===== src/rtl/sva_result_collector.sv =====
// Collects SVA checker outcome pulses over a start/stop window and emits one
// verdict record per window through a valid/ready report port.
module sva_result_collector #(
  parameter int unsigned CNT_W    = 16,
  parameter int unsigned TS_W     = 32,
  parameter int unsigned MAX_FAIL = 1
) (
  input  logic             gclk,
  input  logic             grst,
  input  logic             start,
  input  logic             stop,
  input  logic             attempt_i,
  input  logic             succ_i,
  input  logic             lazy_i,
  input  logic             fail_i,
  output logic             busy,
  output logic             fail_sticky,
  output logic             rpt_valid,
  input  logic             rpt_ready,
  output logic [1:0]       rpt_verdict,
  output logic             rpt_incomplete,
  output logic [CNT_W-1:0] rpt_attempts,
  output logic [CNT_W-1:0] rpt_succ,
  output logic [CNT_W-1:0] rpt_lazy,
  output logic [CNT_W-1:0] rpt_fail,
  output logic [TS_W-1:0]  rpt_first_fail_ts
);

  typedef enum logic [1:0] {StIdle, StRun, StReport} state_e;

  localparam logic [CNT_W-1:0] CntMax  = '1;
  localparam logic [TS_W-1:0]  TsMax   = '1;
  localparam logic [CNT_W-1:0] MaxFail = CNT_W'(MAX_FAIL);

  localparam logic [1:0] VerdictPass = 2'b01;
  localparam logic [1:0] VerdictFail = 2'b10;
  localparam logic [1:0] VerdictVac  = 2'b11;

  state_e state_q, state_d;

  logic [CNT_W-1:0] att_q, att_d, succ_q, succ_d, lazy_q, lazy_d, fail_q, fail_d;
  logic [TS_W-1:0]  ts_q, ts_d, ff_q, ff_d;
  logic             sticky_q, sticky_d;
  logic             busy_q;

  logic             valid_q, valid_d;
  logic [1:0]       verdict_q, verdict_d;
  logic             inc_q, inc_d;
  logic [CNT_W-1:0] snap_att_q, snap_att_d, snap_succ_q, snap_succ_d;
  logic [CNT_W-1:0] snap_lazy_q, snap_lazy_d, snap_fail_q, snap_fail_d;
  logic [TS_W-1:0]  snap_ts_q, snap_ts_d;

  function automatic logic [CNT_W-1:0] sat_inc(input logic [CNT_W-1:0] v, input logic en);
    return (en && (v != CntMax)) ? v + CNT_W'(1) : v;
  endfunction

  // Tallies as they stand after this RUN cycle's events, so the stop cycle counts.
  logic [CNT_W-1:0] att_inc, succ_inc, lazy_inc, fail_inc;
  logic [TS_W-1:0]  ff_upd;
  logic [CNT_W+1:0] done_sum;
  logic             any_sat;
  logic             inc_calc;
  logic [1:0]       verdict_calc;

  assign att_inc  = sat_inc(att_q, attempt_i);
  assign succ_inc = sat_inc(succ_q, succ_i);
  assign lazy_inc = sat_inc(lazy_q, lazy_i);
  assign fail_inc = sat_inc(fail_q, fail_i);
  assign ff_upd   = (fail_i && !sticky_q) ? ts_q : ff_q;

  assign done_sum = {2'b00, succ_inc} + {2'b00, lazy_inc} + {2'b00, fail_inc};
  assign any_sat  = (att_inc == CntMax) || (succ_inc == CntMax) ||
                    (lazy_inc == CntMax) || (fail_inc == CntMax);
  // A saturated tally no longer tells us whether threads are still open.
  assign inc_calc = !any_sat && ({2'b00, att_inc} != done_sum);

  always_comb begin
    verdict_calc = VerdictVac;
    if (fail_inc >= MaxFail) begin
      verdict_calc = VerdictFail;
    end else if (succ_inc != '0) begin
      verdict_calc = VerdictPass;
    end
  end

  always_comb begin
    state_d     = state_q;
    att_d       = att_q;
    succ_d      = succ_q;
    lazy_d      = lazy_q;
    fail_d      = fail_q;
    ts_d        = ts_q;
    ff_d        = ff_q;
    sticky_d    = sticky_q;
    valid_d     = valid_q;
    verdict_d   = verdict_q;
    inc_d       = inc_q;
    snap_att_d  = snap_att_q;
    snap_succ_d = snap_succ_q;
    snap_lazy_d = snap_lazy_q;
    snap_fail_d = snap_fail_q;
    snap_ts_d   = snap_ts_q;

    unique case (state_q)
      StIdle: begin
        if (start) begin
          state_d  = StRun;
          att_d    = '0;
          succ_d   = '0;
          lazy_d   = '0;
          fail_d   = '0;
          ts_d     = '0;
          ff_d     = '1;
          sticky_d = 1'b0;
        end
      end
      StRun: begin
        att_d  = att_inc;
        succ_d = succ_inc;
        lazy_d = lazy_inc;
        fail_d = fail_inc;
        ts_d   = (ts_q == TsMax) ? ts_q : ts_q + TS_W'(1);
        ff_d   = ff_upd;
        if (fail_i) begin
          sticky_d = 1'b1;
        end
        if (stop) begin
          state_d     = StReport;
          valid_d     = 1'b1;
          verdict_d   = verdict_calc;
          inc_d       = inc_calc;
          snap_att_d  = att_inc;
          snap_succ_d = succ_inc;
          snap_lazy_d = lazy_inc;
          snap_fail_d = fail_inc;
          snap_ts_d   = ff_upd;
        end
      end
      StReport: begin
        if (rpt_ready) begin
          valid_d = 1'b0;
          state_d = StIdle;
        end
      end
      default: state_d = StIdle;
    endcase
  end

  always_ff @(posedge gclk or posedge grst) begin
    if (grst) begin
      state_q     <= StIdle;
      att_q       <= '0;
      succ_q      <= '0;
      lazy_q      <= '0;
      fail_q      <= '0;
      ts_q        <= '0;
      ff_q        <= '1;
      sticky_q    <= 1'b0;
      busy_q      <= 1'b0;
      valid_q     <= 1'b0;
      verdict_q   <= 2'b00;
      inc_q       <= 1'b0;
      snap_att_q  <= '0;
      snap_succ_q <= '0;
      snap_lazy_q <= '0;
      snap_fail_q <= '0;
      snap_ts_q   <= '1;
    end else begin
      state_q     <= state_d;
      att_q       <= att_d;
      succ_q      <= succ_d;
      lazy_q      <= lazy_d;
      fail_q      <= fail_d;
      ts_q        <= ts_d;
      ff_q        <= ff_d;
      sticky_q    <= sticky_d;
      busy_q      <= (state_d == StRun);
      valid_q     <= valid_d;
      verdict_q   <= verdict_d;
      inc_q       <= inc_d;
      snap_att_q  <= snap_att_d;
      snap_succ_q <= snap_succ_d;
      snap_lazy_q <= snap_lazy_d;
      snap_fail_q <= snap_fail_d;
      snap_ts_q   <= snap_ts_d;
    end
  end

  assign busy              = busy_q;
  assign fail_sticky       = sticky_q;
  assign rpt_valid         = valid_q;
  assign rpt_verdict       = verdict_q;
  assign rpt_incomplete    = inc_q;
  assign rpt_attempts      = snap_att_q;
  assign rpt_succ          = snap_succ_q;
  assign rpt_lazy          = snap_lazy_q;
  assign rpt_fail          = snap_fail_q;
  assign rpt_first_fail_ts = snap_ts_q;

endmodule

===== config.mk =====
export PLATFORM = ihp-sg13g2
export DESIGN_NAME = sva_result_collector
export DESIGN_NICKNAME = d
export VERILOG_FILES = /design/src/rtl/sva_result_collector.sv
export SDC_FILE = /design/constraint.sdc
export NUM_CORES = 1
export LEC_CHECK = 0
export BUFFER_PORTS_ARGS = -buffer_cell sg13g2_buf_2
export CAP_MARGIN = 30
export CORE_UTILIZATION = 33
export CTS_CLUSTER_SIZE = 7
export DETAILED_ROUTE_END_ITERATION = 10
export GPL_TIMING_DRIVEN = 1
export MAX_ROUTING_LAYER = Metal4
export PLACE_DENSITY = 0.48
export SYNTH_ARGS = -nofsm -noshare
export SYNTH_HDL_FRONTEND = slang
export SYNTH_SLANG_ARGS = --single-unit

===== constraint.sdc =====
create_clock -name gclk -period 5.8 [get_ports gclk]
set_input_delay 1.16 -clock gclk [delete_from_list [all_inputs] [get_ports gclk]]
set_output_delay 1.16 -clock gclk [all_outputs]
set_load 0.02 [all_outputs]

==> impl_metrics.yaml, run 1 <==
status:
  status: "finished, final reports clean"
clock_network:
  clk_pin_slew_worst_paths_ps: 20
  cts_htree_levels: 3
  insertion_delay_ps: 270
  postCtsSetupRepairBufs: 0
  numCtsBuffers: 42
  root_buffer: "buf_16"
  cts_resized: 0
  tritoncts: "built"
  clock_sinks: 231
  holdBufCountCts: 0
  cts.path.max_buffers: 3
layout:
  drive_above_1_share_pct: 10.3
  diodes: 0
  fin_util_pct: 34.5
  area_growth_pct: 3.15
  fin_nets: 1982
routing:
  num_vias: 13600
  routed_wl_mm: 65.3
  wl_per_cell_microns: 33.0
  drtAntennaViolNets: 0
  drc: 0
  drtPass1Iterations: 5
  viasPerCell: 6.86
  drtIter0Drc: 806
yosys:
  syn_inst: 1981
  synth_comb_area_leader: "simple AND/OR/NAND/NOR gates"
  synthMuxAreaShare_pct: 1.65
  seq_area_frac_synth_pct: 39.6
  syn_area_per_cell_sq_um: 14.4
  synthXorXnorAreaFrac_pct: 4.26
  synth_compound_area_share_pct: 17.8
  ys_warn_count: 1
  synth-simple-area-share_pct: 23.4
  synth.distinct_cells: 37
  ys_ff_latch: 231
  syn-cell-area_sq_mm: 0.0286
  synth_nets: 1990
placement:
  gp_congestion: 0.625
  dp_slack_ps: 1700
  portBuffers: 110
  dp_hpwl_mm: 51.0
die:
  core-area_sq_mm: 0.0855
  rows: 77
  die_y_microns: 329
  die-area_sq_mm: 0.108
  die-width_microns: 329
  tap_cells: 0
  initial_core_util_pct: 33.4
  ios: 111
sta:
  min_period_ps: 3850
  drv_slew: 0
  relSlewSlack_pct: 75.2
  worst_slack_ps: 1950
  rsz0062_at_grt: "false"
  fmax_ghz: 0.260
  setup_tns_ps: 0
  timing_hold_violations_final: 0
  fin_crit_sh_pct: 66.4
  setup_viol: 0
  drv_fanout: 0
  hold_slack_ps: 278
  worst_slew_pin_slew_ps: 622
  finClkSkew_ps: 7.58
setup_path:
  crit_type: "in -> reg"
  worst-path-max-fanout: 8
  crit_path_start_kind: "input pin"
  reg2reg_to: "rpt_incomplete$_DFFE_PP0P_"
  cp_common_cell: "nand4_1"
  cpPeakStageDelay_ps: 330
  crit_path_top_delay_cell: "nand4_1"
  crit-reg2reg-launch: "fail_q[13]$_DFFE_PP0P_"
  end_kind: "flip-flop"
  startpoint: "succ_i"
  rr_worst_depth: 14
  worstSetupEndpoint: "rpt_incomplete$_DFFE_PP0P_"
  cp.required_ps: 5940
  critPathBufInv: 3
  critical_path_depth: 16
  cp_top_family: "simple AND/OR/NAND/NOR gates"
  cp_data_arrival_time_ps: 3990
  cp_cell_sequence: "buf_2 -> buf_1 -> nand4_1 -> nor3_2 -> buf_1 -> nand4_1 -> a22oi_1 -> nand3b_1 -> and3_2 -> o21ai_1 -> a21o_1 -> a221oi_1 -> and4_1 -> nand4_1 -> nor4_2 -> a22oi_1"
  r2r_slack_ps: 2280
power:
  total_leakage_power_nw: 3640
  power.density_mw_per_mm2: 196
  ir_drop_uv: 3870
global_routing:
  grt_first_pass_wirelength_mm: 98.0
  track_usage_pct: 10.7
  antenna_found_initial: 0
  grt_overflow_total: 0
  grt_max_degree: 9
  first_global_vias: 13700
worst_hold_path:
  hp-class: "reg -> reg"
job:
  drv_cap: 0
==> cells in the final DEF, fill, tap and decap left out, types with 23 or more instances in the layout <==
| cell | Yosys | layout |
|---|---|---|
| a21o_1 | 47 | 47 |
| a21oi_1 | 137 | 137 |
| a22oi_1 | 23 | 23 |
| and2_1 | 43 | 43 |
| buf_1 | 168 | 149 |
| buf_16 | 3 | 49 |
| buf_2 | 61 | 110 |
| dfrbpq_1 | 231 | 231 |
| inv_1 | 74 | 74 |
| mux2_1 | 26 | 26 |
| nand2_1 | 244 | 244 |
| nand3_1 | 64 | 64 |
| nand4_1 | 62 | 62 |
| nor2_1 | 107 | 107 |
| nor3_1 | 36 | 36 |
| o21ai_1 | 297 | 297 |
| xnor2_1 | 61 | 61 |
| xor2_1 | 23 | 23 |
==> registers in the layout, summed over array words and instances (netlist names), 16 cells and up <==
register and flops:
ff_q 32, rpt_first_fail_ts 32, ts_q 32, att_q 16, fail_q 16, lazy_q 16
rpt_attempts 16, rpt_fail 16, rpt_lazy 16, rpt_succ 16, succ_q 16
==> kinds of logic after synthesis <==
family / after synthesis
buffers and inverters: 385
and+or+nand+nor: 729
muxes: 26
xor gates and xnor gates: 84
DFF: 231
AOI/OAI and AO/OA: 526
==> worst min-delay path by stage <==
stage               slack, ps  cells after the start                        startpoint                          endpoint
detailed placement        280                      2           rpt_lazy[5]$_DFFE_PP0P_           rpt_lazy[5]$_DFFE_PP0P_
global route              290                      2               ff_q[0]$_DFFE_PP1P_               ff_q[0]$_DFFE_PP1P_
floorplan                 260                      2  rpt_first_fail_ts[0]$_DFFE_PP1P_  rpt_first_fail_ts[0]$_DFFE_PP1P_
finish                    280                      2           rpt_fail[9]$_DFFE_PP0P_           rpt_fail[9]$_DFFE_PP0P_
global placement          270                      2           rpt_succ[0]$_DFFE_PP0P_           rpt_succ[0]$_DFFE_PP0P_
CTS                       280                      2           rpt_lazy[1]$_DFFE_PP0P_           rpt_lazy[1]$_DFFE_PP0P_
==> synth_stat cells <==
master | count | share of area (%)
buf_16 | 3 | 0.48
nor3_1 | 36 | 1.1
nand3b_1 | 12 | 0.53
xnor2_1 | 61 | 3.1
and2_2 | 1 | 0.038
and3_2 | 11 | 0.49
nor4_2 | 13 | 0.99
or4_1 | 11 | 0.56
and3_1 | 13 | 0.58
buf_4 | 41 | 2.1
and2_1 | 43 | 1.4
nor2_1 | 107 | 2.7
a22oi_1 | 23 | 0.87
nor4_1 | 19 | 0.72
a21oi_2 | 6 | 0.30
nand2b_1 | 18 | 0.57
nand3_1 | 64 | 2.0
nand2_2 | 3 | 0.11
dfrbpq_1 | 231 | 40
and4_1 | 20 | 1.0
buf_2 | 61 | 1.9
or2_1 | 22 | 0.70
o21ai_1 | 297 | 9.4
a21o_1 | 47 | 2.1
nor3_2 | 6 | 0.34
inv_1 | 74 | 1.4
mux2_1 | 26 | 1.6
nand4_1 | 62 | 2.4
a21oi_1 | 137 | 4.3
nor2b_1 | 10 | 0.32
a221oi_1 | 16 | 0.81
xor2_1 | 23 | 1.2
buf_1 | 168 | 4.3
nand2_1 | 244 | 6.2
buf_8 | 38 | 3.1
nor2_2 | 4 | 0.15
or3_1 | 10 | 0.44
==> per-layer routing <==
metal   wire length, microns  vias to the layer above  GRT usage [%]
Metal4                  1760                        0          0.102
Metal5                     0                        -              -
Metal1                     -                     6852              -
Metal2                 32800                     6436           18.3
Metal3                 30700                      276           13.1
==> metrics by stage <==
stage / instances / power (mW) / cell area [sq um]
finish: 1978 / 5.79 / 29500
detailed placement: 1929 / 4.04 / 27300
global placement: 1929 / 4.03 / 27300
global route: 1978 / 6.08 / 29500
floorplan: 1981 / 3.66 / 28600
CTS: 1978 / 5.84 / 29500
==> report_power, final <==
group	total (mW)	switching, mW	internal (mW)
Combinational	1.32	0.885	0.435
Sequential	2.69	0.126	2.56
Clock	1.79	0.558	1.23
==> cell type report <==
class,instances,area (sq um)
fill,5616,56000
multi-input combinational,1365,13500
sequential,231,11300
clock buffer,49,2220
timing repair buffer,259,2080
inverter,74,403
==> tightest hold or removal path: cells and delay by family, from the launching register on <==
kind / cells / cell delay, ps
flip-flops: 1 / 170
AO/OA/AOI/OAI: 1 / 40
AND/OR/NAND/NOR: 1 / 30
No activity file was read; power rests on OpenSTA's default activity.
==> run 2, diff against run 1 <==
- clock period: 5.8 -> 3.7 ns (I/O delays scaled with it)
==> run 2 against run 1 <==
  * Count of clock-buffer cells in the layout is the same
  * Non-clock buffer count grew 32
  * Die area is the same
  * Utilization grew 0.27 points
  * Routed wire length grew 2.1%
  * Hold slack is essentially flat
  * Sequential power grew 57%
  * Critical endpoint unchanged
  * Largest cell class unchanged
==> impl_metrics.yaml, run 2 (synthesis results as in run 1) <==
routing:
  wl_metal4_mm: 1.86
  dr_wl_metal3_mm: 31.6
  wl_per_cell_microns: 33.1
  num_vias: 13700
  drc: 0
  wl_metal2_mm: 33.1
  drtIter0Drc: 923
  routed_wl_mm: 66.6
  viasPerCell: 6.82
  drtPass1Iterations: 5
  drtAntennaViolNets: 0
setup_path:
  cp_data_arrival_time_ps: 3500
  crit_type: "in -> reg"
  worst-path-max-fanout: 8
  rr_worst_depth: 15
  cp.required_ps: 3850
  end_kind: "flip-flop"
  crit_path_start_kind: "input pin"
die:
  rows: 77
  ios: 111
  die_y_microns: 329
  tap_cells: 0
  initial_core_util_pct: 33.4
  die-width_microns: 329
  die-area_sq_mm: 0.108
  core-area_sq_mm: 0.0855
layout:
  drive_above_1_share_pct: 10.1
  fill_cells: 5623
  multi_input_area_sq_mm: 0.0135
  area_growth_pct: 3.97
  diodes: 0
  finish.instance_area_sq_mm: 0.0297
  fin_nets: 2014
  final_common_cell: "o21ai_1"
  regArea_sq_mm: 0.0113
  final_cell_mix: "297 x o21ai_1, 244 x nand2_1, 231 x dfrbpq_1"
global_routing:
  antenna_found_initial: 0
  grt_first_pass_wirelength_mm: 100
  grt_overflow_total: 0
  track_usage_pct: 11.0
  first_global_vias: 13900
  grt_max_degree: 9
sta:
  rsz0062_at_grt: "false"
  worst_slew_pin_slew_ps: 614
  hold_slack_ps: 277
  relSlewSlack_pct: 75.5
  worst_slack_ps: 352
  setup_tns_ps: 0
  min_period_ps: 3350
  fin_crit_sh_pct: 90.5
  timing_hold_violations_final: 0
  setup_viol: 0
  drv_slew: 0
  drv_fanout: 0
  finClkSkew_ps: 7.80
  fmax_ghz: 0.299
clock_network:
  cts.path.max_buffers: 3
  holdBufCountCts: 0
  tritoncts: "built"
  postCtsSetupRepairBufs: 0
  insertion_delay_ps: 270
  clock_sinks: 231
  cts_htree_levels: 3
  clk_pin_slew_worst_paths_ps: 30
  root_buffer: "buf_16"
  cts_resized: 0
  numCtsBuffers: 42
placement:
  dp_slack_ps: 101
  dp_hpwl_mm: 52.9
  placed_area_sq_mm: 0.0275
  gp_congestion: 0.629
  portBuffers: 110
power:
  total_leakage_power_nw: 3620
  ir_drop_uv: 5780
  power.density_mw_per_mm2: 307
job:
  drv_cap: 0
status:
  status: "finished, final reports clean"
worst_hold_path:
  min_path_cells: 2
  hp-class: "reg -> reg"
-- run 2: worst max-delay path, stage by stage --
cell,delay [ps]
buf_2,90
buf_1,110
nand4_1,180
nor3_2,290
buf_1,190
nand4_1,200
nand3_1,150
nand3_1,220
nand4_1,100
and4_1,320
nor4_1,110
nor4_1,180
and4_1,180
nand4_1,170
nor4_2,170
a22oi_1,80
-- run 2: worst paths after layout --
path / slack, ps / end / from
hold / removal: 280 / rpt_fail[12]$_DFFE_PP0P_ / rpt_fail[12]$_DFFE_PP0P_
setup reg to reg: 450 / rpt_incomplete$_DFFE_PP0P_ / lazy_q[12]$_DFFE_PP0P_
max in group asynchronous: 2060 / fail_q[4]$_DFFE_PP0P_ / grst
hold reg to reg: 280 / rpt_fail[12]$_DFFE_PP0P_ / rpt_fail[12]$_DFFE_PP0P_
setup / recovery: 350 / rpt_incomplete$_DFFE_PP0P_ / succ_i
min in group asynchronous: 800 / ts_q[4]$_DFFE_PP0P_ / grst
-- run 2: metrics by stage --
step	cells	power [mW]	utilization, %
CTS	2010	9.19	34.8
global route	2010	9.57	34.8
global placement	1961	6.34	32.2
detailed placement	1961	6.36	32.2
floorplan	1981	5.71	-
finish	2010	9.12	34.8
-- run 2: per-layer routing --
| metal | global-route usage, % | up-vias | part of all wire [%] |
|---|---|---|---|
| Metal1 | - | 6918 | - |
| Metal2 | 18.5 | 6455 | 50 |
| Metal3 | 13.8 | 345 | 48 |
| Metal4 | 0.102 | 0 | 2.8 |
| Metal5 | - | - | 0 |
-- run 2: final cells by class --
| type | instances | area share [%] |
|---|---|---|
| clock buffer | 49 | 7.48 |
| multi-input combinational | 1365 | 45.3 |
| inverter | 74 | 1.36 |
| sequential | 231 | 38.1 |
| timing repair buffer | 291 | 7.77 |
-- run 2: power breakdown --
part	switching (mW)	total (mW)	internal, mW
clock	0.882	2.81	1.92
combinational	1.42	2.10	0.683
sequential	0.195	4.21	4.01
==> run 3, diff against run 2 <==
==> constraint.sdc (replaced) <==
create_clock -name gclk -period 3.7 [get_ports gclk]
set_input_delay 0.185 -clock gclk [delete_from_list [all_inputs] [get_ports gclk]]
set_output_delay 0.185 -clock gclk [all_outputs]
set_load 0.02 [all_outputs]
==> run 3 against run 2 <==
  * Hold slack got worse by 200 ps
  * Final cell count fell by 1.2%
  * Cell area fell by 0.61%
  * Count of clock-buffer cells in the layout did not move
  * Setup slack improved by 140 ps
  * Routed wire length fell by 1.5%
  * Total power barely moved
  * Global-route usage fell by 0.26 points
  * Critical endpoint unchanged
==> impl_metrics.yaml, run 3 (synthesis results as in run 1) <==
sta:
  setup_tns_ps: 0
  worst_slack_ps: 489
  timing_hold_violations_final: 0
  fmax_ghz: 0.311
  setup_viol: 0
  fin_crit_sh_pct: 86.8
  worst_slew_pin_slew_ps: 630
  rsz0062_at_grt: "false"
  finClkSkew_ps: 11.6
  drv_fanout: 0
  min_period_ps: 3210
  relSlewSlack_pct: 74.9
  drv_slew: 0
  hold_slack_ps: 73.4
setup_path:
  reg2reg_to: "rpt_incomplete$_DFFE_PP0P_"
  cp_data_arrival_time_ps: 3360
  rr_worst_depth: 14
  crit_path_start_kind: "flip-flop"
  r2r_slack_ps: 490
  end_kind: "flip-flop"
  crit_type: "reg -> reg"
  crit-reg2reg-launch: "succ_q[1]$_DFFE_PP0P_"
  cp.required_ps: 3850
  worst-path-max-fanout: 7
die:
  initial_core_util_pct: 33.4
  die-area_sq_mm: 0.108
  core-area_sq_mm: 0.0855
  rows: 77
  die-width_microns: 329
  die_y_microns: 329
  tap_cells: 0
  ios: 111
global_routing:
  track_usage_pct: 10.8
  grt_overflow_total: 0
  antenna_found_initial: 0
  grt_first_pass_wirelength_mm: 98.4
  grt_max_degree: 9
  first_global_vias: 13600
clock_network:
  clk_pin_slew_worst_paths_ps: 30
  postCtsSetupRepairBufs: 0
  cts_htree_levels: 3
  cts_resized: 0
  holdBufCountCts: 0
  cts.path.max_buffers: 3
  insertion_delay_ps: 280
  tritoncts: "built"
  clock_sinks: 231
  numCtsBuffers: 42
  root_buffer: "buf_16"
placement:
  dp_hpwl_mm: 51.9
  gp_congestion: 0.627
  portBuffers: 110
  placed_area_sq_mm: 0.0273
  post-place-cells: 1936
  dp_slack_ps: 492
layout:
  fin_util_pct: 34.6
  diodes: 0
  fin_cells: 1985
  fin_nets: 1989
  area_growth_pct: 3.34
  final_common_cell: "o21ai_1"
  finish.instance_area_sq_mm: 0.0296
  final_cell_mix: "297 x o21ai_1, 244 x nand2_1, 231 x dfrbpq_1"
  drive_above_1_share_pct: 10.3
power:
  power.density_mw_per_mm2: 308
  ir_drop_uv: 7810
  total_leakage_power_nw: 3630
  total_power_mw: 9.11
worst_hold_path:
  min_path_cells: 2
  worstHoldStart: "rpt_ready"
  hp-class: "in -> reg"
  min_to: "state_q[1]$_DFF_PP0_"
routing:
  viasPerCell: 6.82
  drtIter0Drc: 783
  drtPass1Iterations: 5
  wl_per_cell_microns: 33.1
  routed_wl_mm: 65.6
  drc: 0
  num_vias: 13500
  wl_metal4_mm: 1.99
  wl_metal2_mm: 32.8
  dr_wl_metal3_mm: 30.8
  drtAntennaViolNets: 0
job:
  drv_cap: 0
status:
  status: "finished, final reports clean"
==> run 3: cell count changes in the layout (fill, tap and decap cells not counted) <==
cell	previous run	this run
buf_1	181	156
==> run 3: worst max path at each step <==
stage                                from                          to  cells after the start
floorplan           lazy_q[1]$_DFFE_PP0P_  rpt_incomplete$_DFFE_PP0P_                     18
global placement    fail_q[4]$_DFFE_PP0P_  rpt_incomplete$_DFFE_PP0P_                     13
detailed placement  fail_q[9]$_DFFE_PP0P_  rpt_incomplete$_DFFE_PP0P_                     13
CTS                 fail_q[9]$_DFFE_PP0P_  rpt_incomplete$_DFFE_PP0P_                     13
global route        fail_q[0]$_DFFE_PP0P_  rpt_incomplete$_DFFE_PP0P_                     13
finish              succ_q[1]$_DFFE_PP0P_  rpt_incomplete$_DFFE_PP0P_                     14
==> run 3: where the power goes <==
part	switching, mW	total, mW	internal (mW)
clock network	0.892	2.82	1.92
registers	0.197	4.21	4.01
logic	1.40	2.08	0.681
total	2.49	9.11	6.62
==> run 3: per-layer routing <==
metal | share of wire, % | track usage (%)
Metal2 | 50 | 18.3
Metal3 | 47 | 13.2
Metal5 | 0 | -
Metal4 | 3.0 | 0.141
==> run 3: final cells by class <==
type / instances / area, sq um
fillers: 5628 / 56000
flip-flops and latches: 231 / 11300
repair buffers: 266 / 2130
multi-input cells: 1365 / 13500
clock buffers: 49 / 2220
inverters: 74 / 405
==> run 3: worst max-delay path: stages (launching register included) <==
cell and delay [ps]:
dfrbpq_1 220, buf_1 150, and3_1 180, nand3_1 320, o21ai_1 400, a22oi_1 200
o21ai_1 260, and3_2 230, o21ai_1 140, a21o_1 160, a221oi_1 200, and4_1 210
nand4_1 160, nor4_2 170, a22oi_1 80
